The PDK used here is ASAP7 with modified .lib files: the timing, capacitance and power values were changed, while the .lef, .gds and wire RC files are unchanged. All results below are for the modified .lib, and differ from what the original PDK gives.

**src/rtl/pretrigger_receiver.sv**
```systemverilog
// Pre-trigger receiver: width-qualifies trigger pulses, timestamps them, opens a
// delayed acquisition window and hands one event record per trigger to readout.
module pretrigger_receiver #(
  parameter int MIN_W = 2,
  parameter int MAX_W = 4
) (
  input  logic        clk,
  input  logic        rst,
  input  logic        ena,
  input  logic        trig_in,
  input  logic [7:0]  latency,
  input  logic [7:0]  win_len,
  output logic        acq_win,
  output logic        evt_valid,
  input  logic        evt_ready,
  output logic [15:0] evt_id,
  output logic [31:0] evt_ts,
  output logic [15:0] trig_cnt,
  output logic [15:0] drop_cnt,
  output logic [7:0]  werr_cnt
);

  typedef enum logic [1:0] {S_IDLE, S_DELAY, S_WINDOW, S_REPORT} state_t;

  localparam logic [3:0] LP_MIN = 4'(MIN_W);
  localparam logic [3:0] LP_MAX = 4'(MAX_W);

  function automatic logic [15:0] sat_inc16(input logic [15:0] v);
    return (v == 16'hFFFF) ? v : v + 16'd1;
  endfunction

  function automatic logic [7:0] sat_inc8(input logic [7:0] v);
    return (v == 8'hFF) ? v : v + 8'd1;
  endfunction

  state_t      r_state;
  logic        r_trig_d;
  logic [31:0] r_ts;
  logic [31:0] r_ts_lat;
  logic [3:0]  r_width;
  logic [7:0]  r_dly;
  logic [7:0]  r_wcnt;
  logic [15:0] r_id_next;

  logic       w_rise;
  logic       w_fall;
  logic       w_width_ok;
  logic       w_qual;
  logic       w_accept;
  logic       w_drop;
  logic       w_werr;
  logic [7:0] w_win_eff;

  assign w_rise     = trig_in & ~r_trig_d;
  assign w_fall     = ~trig_in & r_trig_d;
  assign w_width_ok = (r_width >= LP_MIN) && (r_width <= LP_MAX);
  assign w_qual     = w_fall && w_width_ok;
  assign w_accept   = w_qual && ena && (r_state == S_IDLE);
  assign w_drop     = w_qual && ena && (r_state != S_IDLE);
  assign w_werr     = w_fall && ena && !w_width_ok;
  assign w_win_eff  = (win_len == 8'd0) ? 8'd1 : win_len;

  // Edge detection, free-running timestamp and pulse-width measurement
  always_ff @(posedge clk or negedge rst) begin
    if (!rst) begin
      r_trig_d <= 1'b0;
      r_ts     <= 32'd0;
      r_ts_lat <= 32'd0;
      r_width  <= 4'd0;
    end else begin
      r_trig_d <= trig_in;
      r_ts     <= r_ts + 32'd1;
      if (w_rise) begin
        r_ts_lat <= r_ts;
        r_width  <= 4'd1;
      end else if (trig_in && r_width != 4'hF) begin
        r_width <= r_width + 4'd1;
      end
    end
  end

  // Slow-control counters; the event number wraps independently of trig_cnt
  always_ff @(posedge clk or negedge rst) begin
    if (!rst) begin
      trig_cnt  <= 16'd0;
      drop_cnt  <= 16'd0;
      werr_cnt  <= 8'd0;
      r_id_next <= 16'd0;
    end else begin
      if (w_accept) begin
        trig_cnt  <= sat_inc16(trig_cnt);
        r_id_next <= r_id_next + 16'd1;
      end
      if (w_drop) drop_cnt <= sat_inc16(drop_cnt);
      if (w_werr) werr_cnt <= sat_inc8(werr_cnt);
    end
  end

  // Event sequencer: delay, window, then hold the record until accepted
  always_ff @(posedge clk or negedge rst) begin
    if (!rst) begin
      r_state   <= S_IDLE;
      r_dly     <= 8'd0;
      r_wcnt    <= 8'd0;
      acq_win   <= 1'b0;
      evt_valid <= 1'b0;
      evt_id    <= 16'd0;
      evt_ts    <= 32'd0;
    end else begin
      case (r_state)
        S_IDLE: begin
          if (w_accept) begin
            evt_id <= r_id_next;
            evt_ts <= r_ts_lat;
            if (latency == 8'd0) begin
              r_state <= S_WINDOW;
              r_wcnt  <= w_win_eff;
            end else begin
              r_state <= S_DELAY;
              r_dly   <= latency;
            end
          end
        end
        S_DELAY: begin
          r_dly <= r_dly - 8'd1;
          if (r_dly == 8'd1) begin
            r_state <= S_WINDOW;
            r_wcnt  <= w_win_eff;
          end
        end
        S_WINDOW: begin
          if (r_wcnt != 8'd0) begin
            acq_win <= 1'b1;
            r_wcnt  <= r_wcnt - 8'd1;
          end else begin
            acq_win   <= 1'b0;
            evt_valid <= 1'b1;
            r_state   <= S_REPORT;
          end
        end
        S_REPORT: begin
          if (evt_ready) begin
            evt_valid <= 1'b0;
            r_state   <= S_IDLE;
          end
        end
        default: r_state <= S_IDLE;
      endcase
    end
  end

endmodule

```
**config.mk**
```make
export PLATFORM = asap7
export DESIGN_NAME = pretrigger_receiver
export DESIGN_NICKNAME = d
export VERILOG_FILES = /design/src/rtl/pretrigger_receiver.sv
export SDC_FILE = /design/constraint.sdc
export NUM_CORES = 1
export LEC_CHECK = 0
export BC_NLDM_LIB_FILES = /design/modified/asap7sc7p5t_AO_RVT_FF_nldm_211120.lib /design/modified/asap7sc7p5t_INVBUF_RVT_FF_nldm_220122.lib /design/modified/asap7sc7p5t_OA_RVT_FF_nldm_211120.lib /design/modified/asap7sc7p5t_SIMPLE_RVT_FF_nldm_211120.lib /design/modified/asap7sc7p5t_SEQ_RVT_FF_nldm_220123.lib
export BUFFER_PORTS_ARGS = -buffer_cell BUFx2_ASAP7_75t_R
export CAP_MARGIN = 20
export CORE_ASPECT_RATIO = 2
export CORE_MARGIN = 0.5
export CORE_UTILIZATION = 47
export CORNER = BC
export CTS_BUF_LIST = BUFx16f_ASAP7_75t_R
export DETAILED_ROUTE_END_ITERATION = 8
export PLACE_DENSITY = 0.7
export SYNTH_ARGS = -nofsm -noshare
export SYNTH_HDL_FRONTEND = slang
export SYNTH_SLANG_ARGS = --single-unit
```
**constraint.sdc**
```tcl
# times in ps, capacitances in fF
create_clock -name clk -period 150 [get_ports clk]
set_input_delay 7.5 -clock clk [delete_from_list [all_inputs] [get_ports clk]]
set_output_delay 7.5 -clock clk [all_outputs]
set_load 5 [all_outputs]
```
**asap7_excerpts/config.mk**
```make
# From asap7/config.mk (excerpt)
# The design's config.mk overrides what is set with ?=.
export DONT_USE_CELLS          = *x1p*_ASAP7* *xp*_ASAP7*
export DONT_USE_CELLS          += SDF* ICG*
export IO_PLACER_H             ?= M4
export IO_PLACER_V             ?= M5
export PLACE_DENSITY ?= 0.60
export MIN_ROUTING_LAYER       ?= M2
export MIN_CLK_ROUTING_LAYER   ?= M4
export MAX_ROUTING_LAYER       ?= M7
```
**asap7_excerpts/tech.lef**
```lef
# From asap7/lef/asap7_tech_1x_201209.lef (excerpt)
LAYER M2
  TYPE ROUTING ;
  DIRECTION HORIZONTAL ;
  WIDTH 0.018 ;
  PITCH 0.045 0.036 ;
END M2
LAYER M3
  TYPE ROUTING ;
  DIRECTION VERTICAL ;
  PITCH 0.036 ;
  WIDTH 0.018 ;
END M3
LAYER M4
  TYPE ROUTING ;
  DIRECTION HORIZONTAL ;
  PITCH 0.048 ;
  WIDTH 0.024 ;
END M4
LAYER M5
  TYPE ROUTING ;
  DIRECTION VERTICAL ;
  PITCH 0.048 ;
  WIDTH 0.024 ;
END M5
LAYER M6
  TYPE ROUTING ;
  DIRECTION HORIZONTAL ;
  PITCH 0.064 ;
  WIDTH 0.032 ;
END M6
LAYER M7
  TYPE ROUTING ;
  DIRECTION VERTICAL ;
  PITCH 0.064 ;
  WIDTH 0.032 ;
  TYPE ROUTING ;
  DIRECTION VERTICAL ;
END M7
# From asap7/lef/asap7sc7p5t_28_R_1x_220121a.lef (excerpt)
SITE asap7sc7p5t
  CLASS CORE ;
  SIZE 0.054 BY 0.270 ;
END asap7sc7p5t
```
**asap7_excerpts/setRC.tcl**
```tcl
# From asap7/setRC.tcl (excerpt)
# kohm/um and fF/um, for estimates until the routed wires are extracted.
set_layer_rc -layer M2 -resistance 4.62311E-02 -capacitance 1.84542E-01
set_layer_rc -layer M3 -resistance 3.63251E-02 -capacitance 1.53955E-01
set_layer_rc -layer M4 -resistance 2.03083E-02 -capacitance 1.89434E-01
set_layer_rc -layer M5 -resistance 1.93005E-02 -capacitance 1.71593E-01
set_layer_rc -layer M6 -resistance 1.18619E-02 -capacitance 1.76146E-01
set_layer_rc -layer M7 -resistance 1.25311E-02 -capacitance 1.47030E-01
set_wire_rc -signal -resistance 3.23151E-02 -capacitance 1.73323E-01
set_wire_rc -clock -resistance 5.13971E-02 -capacitance 1.44549E-01
```
**asap7_excerpts/modified/cells.lib**
```liberty
/* modified .lib (not the original values) */
/* An excerpt, not the whole library; the values are the modified ones that the flow read. It holds,
   for a selection of cell families, the type with the most instances after synthesis of run 1. It
   also covers part of the worst setup path after layout of run 1. Some of that path's arcs have
   their delay table, with only the index points near the path's slews and loads. The other tables
   are samples, cut to their first index points. All files have the units and conditions of the
   first. Other cells, attributes and tables are omitted. */
/* /design/modified/asap7sc7p5t_AO_RVT_FF_nldm_211120.lib (modified) */
library (asap7sc7p5t_AO_RVT_FF_nldm_211120) {
  delay_model : table_lookup;
  capacitive_load_unit (1,ff);
  leakage_power_unit : "1pW";
  time_unit : "1ps";
  voltage_unit : "1V";
  nom_voltage : 0.77;
  lu_table_template (delay_template_7x7_x1) {
    variable_1 : input_net_transition;
    variable_2 : total_output_net_capacitance;
  }
  cell (AOI21x1_ASAP7_75t_R) {
    area : 0.11664;
    leakage_power () {
      value : 176.128;
    }
    pin (Y) {
      direction : output;
      function : "(!A1 * !B) + (!A2 * !B)";
      timing () {
        related_pin : "A1";
        timing_sense : negative_unate;
        timing_type : combinational;
        cell_rise (delay_template_7x7_x1) {
          index_1 ("5, 10, 20");
          index_2 ("0.36, 0.72, 1.44");
          values ( \
            "5.7891, 6.79424, 8.70939", \
            "6.7011, 7.81851, 9.76683", \
            "7.94887, 9.23552, 11.5326" \
          );
        }
      }
    }
    pin (A1) {
      direction : input;
      capacitance : 0.880251;
      rise_capacitance : 0.868529;
      fall_capacitance : 0.880251;
    }
    pin (A2) {
      direction : input;
      capacitance : 0.773737;
      rise_capacitance : 0.773076;
      fall_capacitance : 0.773737;
    }
    pin (B) {
      direction : input;
      capacitance : 0.88155;
      rise_capacitance : 0.88155;
      fall_capacitance : 0.879782;
    }
  }
}
/* /design/modified/asap7sc7p5t_INVBUF_RVT_FF_nldm_220122.lib (modified) */
library (asap7sc7p5t_INVBUF_RVT_FF_nldm_211120) {
  lu_table_template (delay_template_7x7_x1) {
    variable_1 : input_net_transition;
    variable_2 : total_output_net_capacitance;
  }
  power_lut_template (power_template_7x7_x1) {
    variable_1 : input_transition_time;
    variable_2 : total_output_net_capacitance;
  }
  cell (BUFx2_ASAP7_75t_R) {
    area : 0.0729;
    leakage_power () {
      value : 154.822;
    }
    pin (Y) {
      direction : output;
      function : "A";
      timing () {
        related_pin : "A";
        timing_sense : positive_unate;
        timing_type : combinational;
        cell_rise (delay_template_7x7_x1) {
          index_1 ("5, 10");
          index_2 ("1.44, 2.88");
          values ( \
            "10.908, 12.8739", \
            "12.2188, 14.1796" \
          );
        }
      }
    }
    pin (A) {
      direction : input;
      capacitance : 0.473174;
      rise_capacitance : 0.473174;
      fall_capacitance : 0.472899;
    }
  }
  cell (INVx1_ASAP7_75t_R) {
    area : 0.04374;
    leakage_power () {
      value : 59.0353;
    }
    pin (Y) {
      direction : output;
      function : "!A";
      timing () {
        related_pin : "A";
        timing_sense : negative_unate;
        timing_type : combinational;
        cell_rise (delay_template_7x7_x1) {
          index_1 ("5, 10, 20");
          index_2 ("0.72, 1.44, 2.88");
          values ( \
            "3.80956, 5.2581, 8.09456", \
            "4.89367, 6.49158, 9.31527", \
            "6.42789, 8.5504, 11.895" \
          );
        }
      }
      internal_power () {
        related_pin : "A";
        rise_power (power_template_7x7_x1) {
          index_1 ("5, 10");
          index_2 ("0.72, 1.44, 2.88");
          values ( \
            "0.282566, 0.291017, 0.297951", \
            "0.272063, 0.277149, 0.282297" \
          );
        }
      }
    }
    pin (A) {
      direction : input;
      capacitance : 0.683716;
      rise_capacitance : 0.683678;
      fall_capacitance : 0.683716;
    }
  }
}
/* /design/modified/asap7sc7p5t_OA_RVT_FF_nldm_211120.lib (modified) */
library (asap7sc7p5t_OA_RVT_FF_nldm_211120) {
  lu_table_template (delay_template_7x7_x1) {
    variable_1 : input_net_transition;
    variable_2 : total_output_net_capacitance;
  }
  power_lut_template (power_template_7x7_x1) {
    variable_1 : input_transition_time;
    variable_2 : total_output_net_capacitance;
  }
  cell (OA21x2_ASAP7_75t_R) {
    area : 0.10206;
    leakage_power () {
      value : 241.522;
    }
    pin (Y) {
      direction : output;
      function : "(A1 * B) + (A2 * B)";
      timing () {
        related_pin : "A1";
        timing_sense : positive_unate;
        timing_type : combinational;
        cell_rise (delay_template_7x7_x1) {
          index_1 ("5, 10");
          index_2 ("1.44, 2.88, 5.76");
          values ( \
            "9.15246, 10.6333, 13.1699", \
            "10.0077, 11.4889, 14.0235" \
          );
        }
      }
      internal_power () {
        related_pin : "B";
        when : "(!A1 * A2)";
        rise_power (power_template_7x7_x1) {
          index_1 ("5, 10");
          index_2 ("1.44, 2.88");
          values ( \
            "0.236577, 0.247525", \
            "0.230148, 0.24037" \
          );
        }
      }
    }
    pin (A1) {
      direction : input;
      capacitance : 0.525603;
      rise_capacitance : 0.518602;
      fall_capacitance : 0.525603;
    }
    pin (A2) {
      direction : input;
      capacitance : 0.551216;
      rise_capacitance : 0.551216;
      fall_capacitance : 0.551158;
    }
    pin (B) {
      direction : input;
      capacitance : 0.540873;
      rise_capacitance : 0.540873;
      fall_capacitance : 0.534864;
    }
  }
}
/* /design/modified/asap7sc7p5t_SIMPLE_RVT_FF_nldm_211120.lib (modified) */
library (asap7sc7p5t_SIMPLE_RVT_FF_nldm_250407) {
  lu_table_template (delay_template_7x7) {
    variable_1 : input_net_transition;
    variable_2 : total_output_net_capacitance;
  }
  cell (AND3x1_ASAP7_75t_R) {
    area : 0.08748;
    cell_leakage_power : 86.4063;
    leakage_power () {
      value : 86.4063;
    }
    pin (Y) {
      direction : output;
      function : "(A * B * C)";
      timing () {
        related_pin : "A";
        timing_sense : positive_unate;
        timing_type : combinational;
        cell_rise (delay_template_7x7) {
          index_1 ("5, 10, 20");
          index_2 ("0.72, 1.44");
          values ( \
            "14.5913, 16.9628", \
            "15.7546, 18.1128", \
            "18.0604, 20.431" \
          );
        }
      }
    }
    pin (A) {
      direction : input;
      capacitance : 0.470392;
      rise_capacitance : 0.469744;
      fall_capacitance : 0.470392;
    }
    pin (B) {
      direction : input;
      capacitance : 0.440962;
      rise_capacitance : 0.440962;
      fall_capacitance : 0.432919;
    }
    pin (C) {
      direction : input;
      capacitance : 0.4647;
      rise_capacitance : 0.4647;
      fall_capacitance : 0.456104;
    }
  }
  cell (NAND2x1_ASAP7_75t_R) {
    area : 0.08748;
    cell_leakage_power : 98.5808;
    leakage_power () {
      value : 98.5808;
    }
    pin (Y) {
      direction : output;
      function : "(!A) + (!B)";
      timing () {
        related_pin : "A";
        timing_sense : negative_unate;
        timing_type : combinational;
        cell_rise (delay_template_7x7) {
          index_1 ("5, 10");
          index_2 ("0.72, 1.44");
          values ( \
            "6.51415, 8.19605", \
            "7.89094, 9.58289" \
          );
        }
      }
    }
    pin (A) {
      direction : input;
      capacitance : 0.927923;
      rise_capacitance : 0.927923;
      fall_capacitance : 0.898967;
    }
    pin (B) {
      direction : input;
      capacitance : 0.929273;
      rise_capacitance : 0.927888;
      fall_capacitance : 0.929273;
    }
  }
  cell (NOR2x1_ASAP7_75t_R) {
    area : 0.08748;
    cell_leakage_power : 50.9189;
    leakage_power () {
      value : 50.9189;
    }
    pin (Y) {
      direction : output;
      function : "(!A * !B)";
      timing () {
        related_pin : "A";
        timing_sense : negative_unate;
        timing_type : combinational;
        cell_rise (delay_template_7x7) {
          index_1 ("5, 10, 20");
          index_2 ("0.72, 1.44, 2.88");
          values ( \
            "5.97205, 7.63477, 10.8868", \
            "7.04476, 8.76055, 12.0289", \
            "8.42676, 10.4725, 14.1041" \
          );
        }
      }
    }
    pin (A) {
      direction : input;
      capacitance : 0.980496;
      rise_capacitance : 0.947475;
      fall_capacitance : 0.980496;
    }
    pin (B) {
      direction : input;
      capacitance : 0.993771;
      rise_capacitance : 0.993771;
      fall_capacitance : 0.992007;
    }
  }
  cell (OR2x2_ASAP7_75t_R) {
    area : 0.08748;
    pin (Y) {
      direction : output;
      function : "(A) + (B)";
      timing () {
        related_pin : "B";
        timing_sense : positive_unate;
        timing_type : combinational;
        cell_fall (delay_template_7x7) {
          index_1 ("10, 20");
          index_2 ("1.44, 2.88");
          values ( \
            "12.7553, 14.5205", \
            "14.9363, 16.6916" \
          );
        }
      }
    }
    pin (A) {
      direction : input;
      capacitance : 0.488001;
      rise_capacitance : 0.477284;
      fall_capacitance : 0.488001;
    }
    pin (B) {
      direction : input;
      capacitance : 0.486236;
      rise_capacitance : 0.486236;
      fall_capacitance : 0.48575;
    }
  }
  cell (OR3x1_ASAP7_75t_R) {
    area : 0.08748;
    cell_leakage_power : 98.289;
    leakage_power () {
      value : 98.289;
    }
    pin (Y) {
      direction : output;
      function : "(A) + (B) + (C)";
      timing () {
        related_pin : "A";
        timing_sense : positive_unate;
        timing_type : combinational;
        cell_fall (delay_template_7x7) {
          index_1 ("10, 20");
          index_2 ("1.44, 2.88");
          values ( \
            "15.6855, 18.7524", \
            "17.7348, 20.8019" \
          );
        }
      }
    }
    pin (A) {
      direction : input;
      capacitance : 0.555641;
      rise_capacitance : 0.555641;
      fall_capacitance : 0.554597;
    }
    pin (B) {
      direction : input;
      capacitance : 0.521209;
      rise_capacitance : 0.511241;
      fall_capacitance : 0.521209;
    }
    pin (C) {
      direction : input;
      capacitance : 0.549328;
      rise_capacitance : 0.538189;
      fall_capacitance : 0.549328;
    }
  }
  cell (OR4x1_ASAP7_75t_R) {
    area : 0.10206;
    pin (Y) {
      direction : output;
      function : "(A) + (B) + (C) + (D)";
      timing () {
        related_pin : "B";
        timing_sense : positive_unate;
        timing_type : combinational;
        cell_fall (delay_template_7x7) {
          index_1 ("10, 20");
          index_2 ("1.44, 2.88");
          values ( \
            "19.8441, 23.2289", \
            "21.38, 24.7663" \
          );
        }
      }
    }
    pin (A) {
      direction : input;
      capacitance : 0.558391;
      rise_capacitance : 0.558391;
      fall_capacitance : 0.557073;
    }
    pin (B) {
      direction : input;
      capacitance : 0.521598;
      rise_capacitance : 0.511822;
      fall_capacitance : 0.521598;
    }
    pin (C) {
      direction : input;
      capacitance : 0.520484;
      rise_capacitance : 0.509716;
      fall_capacitance : 0.520484;
    }
    pin (D) {
      direction : input;
      capacitance : 0.535877;
      rise_capacitance : 0.52417;
      fall_capacitance : 0.535877;
    }
  }
  cell (OR5x1_ASAP7_75t_R) {
    area : 0.11664;
    pin (Y) {
      direction : output;
      function : "(A) + (B) + (C) + (D) + (E)";
      timing () {
        related_pin : "D";
        timing_sense : positive_unate;
        timing_type : combinational;
        cell_fall (delay_template_7x7) {
          index_1 ("5, 10, 20");
          index_2 ("0.72, 1.44, 2.88");
          values ( \
            "22.3311, 24.6169, 28.33", \
            "23.0031, 25.2903, 28.9938", \
            "24.1935, 26.4806, 30.182" \
          );
        }
      }
    }
    pin (A) {
      direction : input;
      capacitance : 0.482239;
      rise_capacitance : 0.482239;
      fall_capacitance : 0.480621;
    }
    pin (B) {
      direction : input;
      capacitance : 0.444106;
      rise_capacitance : 0.434421;
      fall_capacitance : 0.444106;
    }
    pin (C) {
      direction : input;
      capacitance : 0.442403;
      rise_capacitance : 0.432248;
      fall_capacitance : 0.442403;
    }
    pin (D) {
      direction : input;
      capacitance : 0.442748;
      rise_capacitance : 0.431804;
      fall_capacitance : 0.442748;
    }
    pin (E) {
      direction : input;
      capacitance : 0.477402;
      rise_capacitance : 0.465761;
      fall_capacitance : 0.477402;
    }
  }
  cell (TIEHIx1_ASAP7_75t_R) {
    area : 0.04374;
    cell_leakage_power : 1.41835;
    leakage_power () {
      value : 1.41835;
    }
    pin (H) {
      direction : output;
      function : "1";
    }
  }
  cell (XNOR2x2_ASAP7_75t_R) {
    area : 0.16038;
    cell_leakage_power : 186.782;
    leakage_power () {
      value : 186.782;
    }
    pin (Y) {
      direction : output;
      function : "(A * B) + (!A * !B)";
    }
    pin (A) {
      direction : input;
      capacitance : 1.16882;
      rise_capacitance : 1.1619;
      fall_capacitance : 1.16882;
    }
    pin (B) {
      direction : input;
      capacitance : 1.09549;
      rise_capacitance : 1.09549;
      fall_capacitance : 0.991674;
    }
  }
  cell (XOR2x2_ASAP7_75t_R) {
    area : 0.16038;
    pin (Y) {
      direction : output;
      function : "(A * !B) + (!A * B)";
      timing () {
        related_pin : "B";
        timing_sense : non_unate;
        timing_type : combinational;
        cell_rise (delay_template_7x7) {
          index_1 ("10, 20");
          index_2 ("1.44, 2.88");
          values ( \
            "14.7274, 16.2503", \
            "16.4443, 17.9659" \
          );
        }
      }
    }
    pin (A) {
      direction : input;
      capacitance : 1.07549;
      rise_capacitance : 0.992217;
      fall_capacitance : 1.07549;
    }
    pin (B) {
      direction : input;
      capacitance : 1.16828;
      rise_capacitance : 1.16828;
      fall_capacitance : 1.16122;
    }
  }
}
/* /design/modified/asap7sc7p5t_SEQ_RVT_FF_nldm_220123.lib (modified) */
library (asap7sc7p5t_SEQ_RVT_FF_nldm_220123) {
  lu_table_template (delay_template_7x7) {
    variable_1 : input_net_transition;
    variable_2 : total_output_net_capacitance;
  }
  power_lut_template (passive_power_template_7x1) {
    variable_1 : input_transition_time;
  }
  cell (DFFASRHQNx1_ASAP7_75t_R) {
    area : 0.37908;
    leakage_power () {
      value : 417.569;
    }
    pin (QN) {
      direction : output;
      function : "IQN";
      timing () {
        related_pin : "CLK";
        timing_sense : non_unate;
        timing_type : rising_edge;
        cell_fall (delay_template_7x7) {
          index_1 ("10, 20");
          index_2 ("0.72, 1.44, 2.88");
          values ( \
            "23.5939, 26.0263, 29.9426", \
            "25.3312, 27.7598, 31.6814" \
          );
        }
      }
    }
    pin (CLK) {
      direction : input;
      capacitance : 0.417616;
      rise_capacitance : 0.417616;
      fall_capacitance : 0.417455;
      internal_power () {
        when : "(!D * !RESETN * !SETN * !QN)";
        rise_power (passive_power_template_7x1) {
          index_1 ("5, 10, 20");
          values ( \
            "0.478335, 0.471414, 0.46471" \
          );
        }
      }
    }
    pin (D) {
      direction : input;
      capacitance : 0.517446;
      rise_capacitance : 0.517446;
      fall_capacitance : 0.515024;
    }
    pin (RESETN) {
      direction : input;
      capacitance : 0.666414;
      rise_capacitance : 0.666414;
      fall_capacitance : 0.664251;
    }
    pin (SETN) {
      direction : input;
      capacitance : 0.966502;
      rise_capacitance : 0.964551;
      fall_capacitance : 0.966502;
    }
    ff (IQN,IQNN) {
      clear : "!SETN";
      clocked_on : "CLK";
      next_state : "!D";
      preset : "!RESETN";
    }
  }
}
```
The following results are with the modified .lib, not the original.
[Use of the excerpt's cells after synthesis of run 1]
Cells by type
  DFFASRHQNx1: count 193, area 73.162 um^2
  INVx1: count 120, area 5.249 um^2
  OA21x2: count 66, area 6.736 um^2
  NAND2x1: count 60, area 5.249 um^2
  AND3x1: count 48, area 4.199 um^2
  AOI21x1: count 41, area 4.782 um^2
  OR3x1: count 41, area 3.587 um^2
  BUFx2: count 39, area 2.843 um^2
  XNOR2x2: count 31, area 4.972 um^2
  OR4x1: count 31, area 3.164 um^2
  XOR2x2: count 29, area 4.651 um^2
  NOR2x1: count 20, area 1.750 um^2
  OR5x1: count 11, area 1.283 um^2
  OR2x2: count 11, area 0.962 um^2
  TIEHIx1: count 1, area 0.044 um^2
  types not in the excerpt (16): count 105, area 11.489 um^2
  total: count 847, area 134.121 um^2

[Cell delays on the worst setup path of the routed design of run 1]
Loads are pin plus wire capacitance. Wire resistance can move a delay away from a plain table lookup.
Launch
  path kind: flip-flop to flip-flop
  launch clock arrival: 38.9 ps
Arc by arc
  DFFASRHQNx1: pins CLK -> QN, edges rise -> fall, input wire delay 0.0 ps, slew at the input 10.3 ps, load 1.27 fF, cell delay 25.5 ps
  OR5x1: pins D -> Y, edges fall -> fall, input wire delay 0.0 ps, slew at the input 11.1 ps, load 1.24 fF, cell delay 24.7 ps
  OR4x1: pins B -> Y, edges fall -> fall, input wire delay 0.1 ps, slew at the input 10.2 ps, load 2.80 fF, cell delay 22.8 ps
  OR2x2: pins B -> Y, edges fall -> fall, input wire delay 0.4 ps, slew at the input 15.2 ps, load 1.15 fF, cell delay 13.5 ps
  OR5x1: pins D -> Y, edges fall -> fall, input wire delay 0.1 ps, slew at the input 5.3 ps, load 1.24 fF, cell delay 24.0 ps
  OR3x1: pins A -> Y, edges fall -> fall, input wire delay 0.1 ps, slew at the input 10.2 ps, load 1.84 fF, cell delay 16.5 ps
  XOR2x2: pins B -> Y, edges fall -> rise, input wire delay 0.2 ps, slew at the input 10.4 ps, load 0.55 fF, cell delay 13.9 ps
At the end point
  data arrival time: 180.8 ps
  required time: 176.5 ps
  path slack: -4.3 ps

The following results are with the modified .lib, not the original.
==> flow_summary.json, run 1 <==
{
  "grt.busiest_layer": "M2",
  "hold-worst-slack_ps": 3.64,
  "synth_top_flop_cell": "DFFASRHQNx1",
  "endpoint_kind": "register",
  "grt_util_m2": 0.215,
  "synth-seq-cells": 193,
  "slew_viol_final": 0,
  "cts_tree": "done",
  "switchingPower_uw": 1130,
  "synth_compound_area_frac": 0.139,
  "dieHeight_um": 24.9,
  "die_w_um": 12.9,
  "synth_xor_area_frac": 0.0717,
  "firstDrtPassIters": 4,
  "pwr-share-seq": 0.422,
  "finalWirelength_mm": 2.41,
  "vias_per_cell": 6.26,
  "grt_overflow_total": 0,
  "fmax_mhz": 6480,
  "ant_nets": 0,
  "cp-start-kind": "register",
  "cts_buffers": 17,
  "swShare": 0.223,
  "status": "finished, violations left",
  "setup-tns-final_ps": -4.74,
  "wl_m3_mm": 1.30,
  "wl_m2_um": 868,
  "finalClockSkew_ps": 4.76,
  "hp-class": "in -> reg",
  "path_clk_slew_ps": 10,
  "final_hold_viol_count": 0,
  "arrival_ps": 181,
  "drtIter0Drc": 198,
  "synth_cells": 847,
  "grt.total_usage": 0.0943,
  "wl_per_cell_um": 1.68,
  "relSlewSlack": 0.807,
  "die-area_um2": 322,
  "crit_fanout": 4,
  "synth_fa_ha_area_frac": 0,
  "cts_root_buffer": "BUFx16f",
  "antennaDiodeCount": 0,
  "min_period_ps": 154,
  "yosysSeqAreaShare": 0.545,
  "p_clk_frac": 0.456,
  "synth_area_um2": 134,
  "clockBufferDepth": 2,
  "drc": 0,
  "grt_pass1_wl_mm": 3.97,
  "fin_crit_sh": 1.03,
  "cap_violations": 0,
  "fill_cells": 1442,
  "yosys.area_share.simple": 0.180,
  "numPortBuffers": 110,
  "h-tree-depth": 4,
  "ios": 111,
  "initial_core_util": 0.475,
  "place_congestion": 0.541,
  "setup_slack_ps": -4.27,
  "m3_usage": 0.198,
  "crit_required_ps": 177,
  "crit_slowest_cell": "DFFASRHQNx1",
  "leakage_uw": 0.176,
  "mostFrequentLayoutCells": "DFFASRHQNx1 (193), TIEHIx1 (193), BUFx2 (129)",
  "postSynth.asyncResetShare": 1.00,
  "critPathMostFrequentCell": "OR5x1",
  "insertion_delay_ps": 39,
  "synth_comb_area_leader": "simple AND/OR/NAND/NOR gates",
  "drive_gt1_frac": 0.351,
  "grt.m4_usage": 0.0241,
  "dp_cells": 1364,
  "p_int_uw": 3930,
  "detailroute.wirelength.m4_um": 185,
  "cts.sinks": 193,
  "fin_nets": 1269,
  "dr_total_vias": 9001,
  "synth.distinct_cells": 31,
  "ir_worst_vdd_uv": 12600,
  "path_cells": "OR5x1 -> OR4x1 -> OR2x2 -> OR5x1 -> OR3x1 -> XOR2x2",
  "syn_to_final_growth_pct": 28.7,
  "setup.worst_path.class": "reg -> reg",
  "rows": 88,
  "yosysWarningCount": 1,
  "grt_pass1_vias": 8420,
  "tightestPinTransition_ps": 61.6,
  "syn_avg_cell_area_um2": 0.158,
  "cpPeakStageDelay_ps": 25,
  "violations": "negative setup slack",
  "core_um2": 282,
  "pwr_density_cell_mw_per_mm2": 29300,
  "rsz0062_at_grt": "yes",
  "comb_power_share": 0.123,
  "finalSetupViolations": 2,
  "dp_hpwl_mm": 1.75,
  "final_cells": 1437,
  "grt_max_degree": 53
}
## kinds of logic (layout without fill, tap and decap cells)
family / Yosys count / count (layout)
buffers and inverters: 161 / 382
DFF: 193 / 193
and+or+nand+nor: 262 / 263
other: 1 / 193
xor gates and xnor gates: 60 / 60
AOI/OAI and AO/OA: 170 / 170
## through the flow
stage | total power, uW | area, um2 | setup slack [ps] | utilization
finish | 5060 | 173 | -4.27 | 0.612
global route | 5170 | 173 | -6.35 | 0.612
CTS | 5080 | 170 | -4.71 | 0.602
detailed placement | 2770 | 160 | -0.682 | 0.568
global placement | 2760 | 160 | 1.21 | 0.568
floorplan | 2560 | 143 | -16.4 | -
## per-layer routing
| metal | up-vias | part of all wire |
|---|---|---|
| M1 | 3401 | - |
| M2 | 5052 | 0.36 |
| M3 | 478 | 0.54 |
| M4 | 70 | 0.077 |
| M5 | 0 | 0.023 |
| M6 | 0 | 0 |
| M7 | - | 0 |
## critical path, delay by kind of cell (launching register included)
kind | cells | cell delay [ps]
AND/OR/NAND/NOR | 5 | 102
flip-flops | 1 | 25
XOR/XNOR | 1 | 14
## power groups by stage
| stage | Combinational (uW) | Sequential [uW] | Clock [uW] |
|---|---|---|---|
| after floorplan | 383 | 2180 | 0 |
| after global placement | 597 | 2160 | 0 |
| after detailed placement | 600 | 2170 | 0 |
| after CTS | 617 | 2140 | 2330 |
| after global routing | 650 | 2140 | 2390 |
| final | 621 | 2130 | 2310 |
## cells in the mapped netlist, types with 2 or more instances
master | instances | area (um2)
NOR3x1 | 2 | 0.321
AO32x1 | 2 | 0.233
BUFx2 | 39 | 2.84
BUFx6f | 2 | 0.292
AOI21x1 | 41 | 4.78
OR2x2 | 11 | 0.962
AO22x1 | 7 | 0.919
AND4x1 | 8 | 0.816
NAND2x1 | 60 | 5.25
OR5x1 | 11 | 1.28
AND3x1 | 48 | 4.20
INVx1 | 120 | 5.25
OR4x1 | 31 | 3.16
XOR2x2 | 29 | 4.65
OA211x2 | 4 | 0.467
DFFASRHQNx1 | 193 | 73.2
NOR2x1 | 20 | 1.75
AOI22x1 | 3 | 0.437
XNOR2x2 | 31 | 4.97
AO21x1 | 17 | 1.49
AO221x1 | 4 | 0.583
OAI21x1 | 25 | 2.92
OR3x1 | 41 | 3.59
AND2x2 | 26 | 2.27
OA21x2 | 66 | 6.74
## final cells by class
cell class              count  area (um2)  share of cell area
flip-flops and latches    193        73.2               0.424
multi-input cells         493        53.3               0.309
repair buffers            230        19.8               0.115
tie cells                 193        8.44              0.0489
clock buffers              19        6.09              0.0353
inverters                 120        5.26              0.0305
well taps                 176        5.13              0.0297
clock inverters            13        1.41             0.00819
## state kept, by name (all words and copies together) (netlist names)
register   flops
drop_cnt      16
r_state        2
r_width        4
evt_ts        32
evt_id        16
r_ts          32
r_trig_d       1
evt_valid      1
r_ts_lat      32
r_id_next     16
trig_cnt      16
r_dly          8
werr_cnt       8
acq_win        1
r_wcnt         8
## what timing repair did
item / 4_1_cts / 5_1_grt
hold buffers: 20 / 0
resized for setup: 11 / 17
pin swaps: 2 / 8
hold endpoints to repair: 85 / 0
setup endpoints to repair: 16 / 52
setup buffers: 4 / 13
cloned: 0 / 4
## path summary, 6_finish.rpt
kind	start	to	slack (ps)	depth (start not counted)
max	r_ts[2]$_DFF_PN0_	r_ts[31]$_DFF_PN0_	-4	6
min	trig_in	r_width[0]$_DFFE_PN0P_	4	5
max reg2reg	r_ts[2]$_DFF_PN0_	r_ts[31]$_DFF_PN0_	-4	6
min reg2reg	trig_cnt[15]$_DFFE_PN0P_	trig_cnt[15]$_DFFE_PN0P_	23	1
max in group asynchronous	rst	r_ts_lat[4]$_DFFE_PN0P_	114	4
min in group asynchronous	rst	trig_cnt[5]$_DFFE_PN0P_	7	4
(Power assumes the default switching activity.)
==> inputs of run 2 (changes only) <==
- BUFFER_PORTS_ARGS: -buffer_cell BUFx2_ASAP7_75t_R -> -buffer_cell BUFx4_ASAP7_75t_R
- clock period: 150 -> 141 ps (I/O delays scaled with it)
The following results are with the modified .lib, not the original.
==> run 2 against run 1 <==
Net effect: the run still ends with negative setup slack unresolved; routed wire length increased by 3.2%; utilization is 2.5 points higher; flip-flop and latch count unchanged; sequential share of layout area is 1.7 points lower; clock power grew 2%; clock skew rose by 1.3 ps; non-clock buffer count grew 39; die area unchanged; sequential power rose by 7%; global-route usage rose by 0.30 points.
==> flow_summary.json, run 2 (synthesized netlist as in run 1, its figures left out) <==
{
  "cts_tree": "done",
  "mostFrequentLayoutCells": "DFFASRHQNx1 (193), TIEHIx1 (193), INVx1 (123)",
  "switchingPower_uw": 1160,
  "wl_per_cell_um": 1.69,
  "path_cells": "OR5x1 -> OR4x1 -> OR2x2 -> OR5x1 -> OR3x1 -> XOR2x2",
  "finalSetupViolations": 35,
  "drc": 0,
  "slew_viol_final": 0,
  "fmax_mhz": 6380,
  "final_cells": 1476,
  "grt.total_usage": 0.0973,
  "rrSetupSlack_ps": -16,
  "hp-class": "in -> reg",
  "cpPeakStageDelay_ps": 26,
  "path_buf_inv": 0,
  "tightestPinTransition_ps": 70.0,
  "vias_per_cell": 6.16,
  "h-tree-depth": 4,
  "antennaDiodeCount": 0,
  "numPortBuffers": 110,
  "arrival_ps": 183,
  "comb_power_share": 0.141,
  "dpl_cell_area_um2": 168,
  "dp_cells": 1400,
  "die-area_um2": 322,
  "place_congestion": 0.548,
  "fill_cells": 1377,
  "violations": "negative setup slack",
  "setup_slack_ps": -15.8,
  "relSlewSlack": 0.781,
  "initial_core_util": 0.475,
  "cts.sinks": 193,
  "finalClockSkew_ps": 6.06,
  "critPathMostFrequentCell": "OR5x1",
  "die_w_um": 12.9,
  "ios": 111,
  "hold_depth": 3,
  "p_clk_frac": 0.438,
  "swShare": 0.215,
  "insertion_delay_ps": 41,
  "setup-tns-final_ps": -147,
  "syn_to_final_growth_pct": 34.0,
  "drtIter0Drc": 132,
  "dp_hpwl_mm": 1.83,
  "fin_nets": 1308,
  "status": "finished, violations left",
  "leakage_uw": 0.196,
  "grt_overflow_total": 0,
  "ant_nets": 0,
  "grt_pass1_vias": 8682,
  "cap_violations": 0,
  "cp-start-kind": "register",
  "final_area_um2": 180,
  "core_um2": 282,
  "path_depth": 6,
  "multi_input_area_um2": 53.9,
  "finalWirelength_mm": 2.49,
  "crit_slowest_cell": "OR5x1",
  "clockBufferDepth": 2,
  "fin_crit_sh": 1.11,
  "cts_root_buffer": "BUFx16f",
  "path_clk_slew_ps": 9,
  "drive_gt1_frac": 0.371,
  "rows": 88,
  "ir_worst_vdd_uv": 13600,
  "seqCellArea_um2": 73.2,
  "endpoint_kind": "register",
  "grt_pass1_wl_mm": 4.06,
  "final_hold_viol_count": 0,
  "top_regs": "evt_ts x32, r_ts x32, r_ts_lat x32",
  "setup.worst_path.class": "reg -> reg",
  "cp_top_family": "simple AND/OR/NAND/NOR gates",
  "firstDrtPassIters": 3,
  "ff2ff_path_depth": 6,
  "min_period_ps": 157,
  "dr_total_vias": 9091,
  "dieHeight_um": 24.9,
  "cts_buffers": 17,
  "crit_required_ps": 168,
  "pwr_density_cell_mw_per_mm2": 30000,
  "grt_max_degree": 42,
  "pwr-share-seq": 0.422,
  "pre_cts_ws_ps": -9.43,
  "crit_fanout": 3,
  "rsz0062_at_grt": "yes",
  "hold-worst-slack_ps": 3.76,
  "p_int_uw": 4230
}
-- run 2: cell types whose count changed in the layout (fill, tap and decap cells not counted), sizes merged --
cell	previous run	this run
AND2	28	27
OAI21	25	26
INV	132	133
BUF	249	288
CKINVDC	1	0
-- run 2: repair_timing --
action	in CTS	in global routing
hold buffers	13	0
setup buffers	8	22
cloned	0	2
gates resized for setup	7	17
setup endpoints to repair	34	67
hold endpoints to repair	36	0
pin swaps	14	22
-- run 2: worst register-to-register path, stage by stage, from the launching register on --
cell,delay [ps]
DFFASRHQNx1,25
OR5x1,26
OR4x1,22
OR2x2,14
OR5x1,25
OR3x1,17
XOR2x2,14
-- run 2: metal layers --
| metal | wire length [um] | track usage |
|---|---|---|
| M6 | 0 | 0 |
| M7 | 0 | 0 |
| M5 | 48 | 0.0246 |
| M2 | 904 | 0.223 |
| M4 | 209 | 0.0252 |
| M3 | 1330 | 0.205 |
-- run 2: power groups by stage --
stage | combinational, uW | clock, uW | sequential, uW
after floorplan | 408 | 0 | 2320
after global placement | 719 | 0 | 2300
after detailed placement | 728 | 0 | 2300
after CTS | 750 | 2380 | 2270
after global routing | 787 | 2450 | 2270
final | 757 | 2360 | 2270
-- run 2: cell type report --
cell class              instances  area share
clock buffers                  19      0.0339
clock inverters                13     0.00495
inverters                     120      0.0295
multi-input cells             493       0.300
flip-flops and latches        193       0.407
well taps                     176      0.0286
tie cells                     193      0.0470
repair buffers                269       0.149
-- run 2: path summary, 6_finish.rpt --
path	end	from
setup / recovery	r_ts[31]$_DFF_PN0_	r_ts[4]$_DFF_PN0_
hold / removal	r_dly[1]$_DFFE_PN0P_	latency[1]
setup reg to reg	r_ts[31]$_DFF_PN0_	r_ts[4]$_DFF_PN0_
hold reg to reg	trig_cnt[15]$_DFFE_PN0P_	trig_cnt[15]$_DFFE_PN0P_
max in group asynchronous	r_id_next[3]$_DFFE_PN0P_	rst
min in group asynchronous	r_wcnt[0]$_DFFE_PN0P_	rst
-- run 2: metrics by stage --
step | total power, uW | utilization
after floorplan | 2730 | -
after global placement | 3020 | 0.594
after detailed placement | 3030 | 0.594
after CTS | 5400 | 0.625
after global routing | 5510 | 0.637
final | 5390 | 0.637
==> inputs of run 3 (changes only) <==
- CAP_MARGIN: 20 -> 10
- REMOVE_ABC_BUFFERS: default -> 1
The following results are with the modified .lib, not the original.
==> run 3 against run 2 <==
Net effect: the flow still finishes with violations (negative setup slack); clock power fell by 3%; worst setup slack got worse by 1.3 ps; flip-flop and latch count did not move; routed wire length rose by 1.3%; largest cell class unchanged; non-clock buffer count fell by 11.
==> flow_summary.json, run 3 (synthesized netlist as in run 1, its figures left out) <==
{
  "status": "finished, violations left",
  "violations": "negative setup slack",
  "p_clk_frac": 0.431,
  "finalSetupViolations": 28,
  "cts_root_buffer": "BUFx16f",
  "fin_crit_sh": 1.12,
  "core_um2": 282,
  "slew_viol_final": 0,
  "cp-start-kind": "register",
  "dieHeight_um": 24.9,
  "initial_core_util": 0.475,
  "setup_slack_ps": -17.0,
  "relSlewSlack": 0.744,
  "insertion_delay_ps": 41,
  "pwr-share-seq": 0.426,
  "ios": 111,
  "dp_hpwl_mm": 1.81,
  "mostFrequentLayoutCells": "DFFASRHQNx1 (193), TIEHIx1 (193), INVx1 (121)",
  "grt.busiest_layer": "M2",
  "grt_pass1_wl_mm": 4.14,
  "r2r_start": "r_ts[0]$_DFF_PN0_",
  "firstDrtPassIters": 3,
  "swShare": 0.219,
  "cap_violations": 0,
  "h-tree-depth": 4,
  "finalWirelength_mm": 2.52,
  "arrival_ps": 186,
  "rsz0062_at_grt": "yes",
  "final_util": 0.629,
  "hp-class": "in -> reg",
  "drive_gt1_frac": 0.364,
  "ir_worst_vdd_uv": 12900,
  "clockBufferDepth": 2,
  "holdCritStartpoint": "win_len[7]",
  "crit_start": "r_ts[0]$_DFF_PN0_",
  "min_period_ps": 158,
  "grt_pass1_vias": 8678,
  "grt_max_degree": 39,
  "top_regs": "evt_ts x32, r_ts x32, r_ts_lat x32",
  "fin_nets": 1297,
  "endpoint_kind": "register",
  "comb_power_share": 0.143,
  "numPortBuffers": 110,
  "grt_util_m2": 0.226,
  "die_w_um": 12.9,
  "dr_total_vias": 9194,
  "crit_fanout": 4,
  "grt_overflow_total": 0,
  "cts_tree": "done",
  "grt.total_usage": 0.0994,
  "m3_usage": 0.209,
  "grt.m4_usage": 0.0283,
  "crit_required_ps": 169,
  "leakage_uw": 0.193,
  "die-area_um2": 322,
  "finalClockSkew_ps": 6.88,
  "syn_to_final_growth_pct": 32.4,
  "p_int_uw": 4160,
  "path_clk_slew_ps": 9,
  "setup.worst_path.class": "reg -> reg",
  "pwr_density_cell_mw_per_mm2": 30000,
  "wl_per_cell_um": 1.72,
  "drtIter0Drc": 250,
  "tightestPinTransition_ps": 82.0,
  "drc": 0,
  "rows": 88,
  "vias_per_cell": 6.28,
  "switchingPower_uw": 1170,
  "place_congestion": 0.543,
  "ant_nets": 0,
  "cts_buffers": 17,
  "final_hold_viol_count": 0,
  "fmax_mhz": 6330,
  "antennaDiodeCount": 0,
  "setup-tns-final_ps": -152,
  "cts.sinks": 193
}
-- run 3: changes by cell type in the layout (fill, tap and decap cells not counted), moves of 2 or more --
| cell | before | now |
|---|---|---|
| INVx1 | 123 | 121 |
| BUFx3 | 122 | 116 |
| BUFx2 | 13 | 10 |
| AO22x2 | 0 | 2 |
| NOR2x2 | 5 | 3 |
| BUFx12f | 4 | 2 |
| INVx3 | 2 | 5 |
| NOR2x1 | 15 | 17 |
| AO22x1 | 7 | 5 |
| INVx5 | 3 | 1 |
-- run 3: per-stage QoR --
stage          setup slack [ps]  instance area (um2)  total power (uW)  cells  hold slack (ps)
2_1_floorplan              -130                  139              2710    998            -3.43
3_3_place_gp              -20.2                  166              3010   1392             21.8
3_5_place_dp              -22.3                  166              3020   1392             21.8
4_1_cts                   -16.5                  176              5340   1453            0.108
5_1_grt                   -19.1                  178              5450   1465             1.20
6_report                  -17.0                  178              5330   1465             2.89
-- run 3: final cells by class --
type                            count  area, um2
Tap cell                          176       5.13
Fill cell                        1425        105
Inverter                          120       5.26
Clock buffer                       18       5.77
Tie cell                          193       8.44
Sequential cell                   193       73.2
Timing Repair Buffer              258       25.5
Multi-Input combinational cell    493       53.3
Clock inverter                     14      0.991
-- run 3: path summary, 6_finish.rpt --
| path | end | slack (ps) | cells past startpoint |
|---|---|---|---|
| max in group asynchronous | drop_cnt[11]$_DFFE_PN0P_ | 101 | 3 |
| min reg2reg | werr_cnt[7]$_DFFE_PN0P_ | 24 | 1 |
| max reg2reg | r_ts[31]$_DFF_PN0_ | -17 | 6 |
| max | r_ts[31]$_DFF_PN0_ | -17 | 6 |
| min | r_wcnt[7]$_DFFE_PN0P_ | 3 | 3 |
| min in group asynchronous | trig_cnt[13]$_DFFE_PN0P_ | 3 | 3 |
-- run 3: repair_timing --
action,in CTS,in global routing
endpoints found under the hold margin,36,0
endpoints found under the setup margin,102,64
hold buffers,10,0
pin swaps,29,32
setup buffers,18,12
resized for setup,17,14
cloned,1,0
-- run 3: power groups by stage --
stage          registers, uW  clock network, uW  logic (uW)
2_1_floorplan           2320                  0         391
3_3_place_gp            2300                  0         708
3_5_place_dp            2300                  0         715
4_1_cts                 2270               2320         751
5_1_grt                 2280               2380         795
6_report                2270               2300         763
-- run 3: routing by layer --
layer,routed length [um],vias to the layer above
M4,211,54
M1,-,3460
M6,0,0
M7,0,-
M5,49,0
M2,924,5222
M3,1340,458
-- run 3: critical path: stages (launching register included) --
cell and delay [ps]:
DFFASRHQNx1 25, OR5x1 26, OR4x1 23, OR2x2 13, OR5x1 25, OR3x1 18, XOR2x2 14
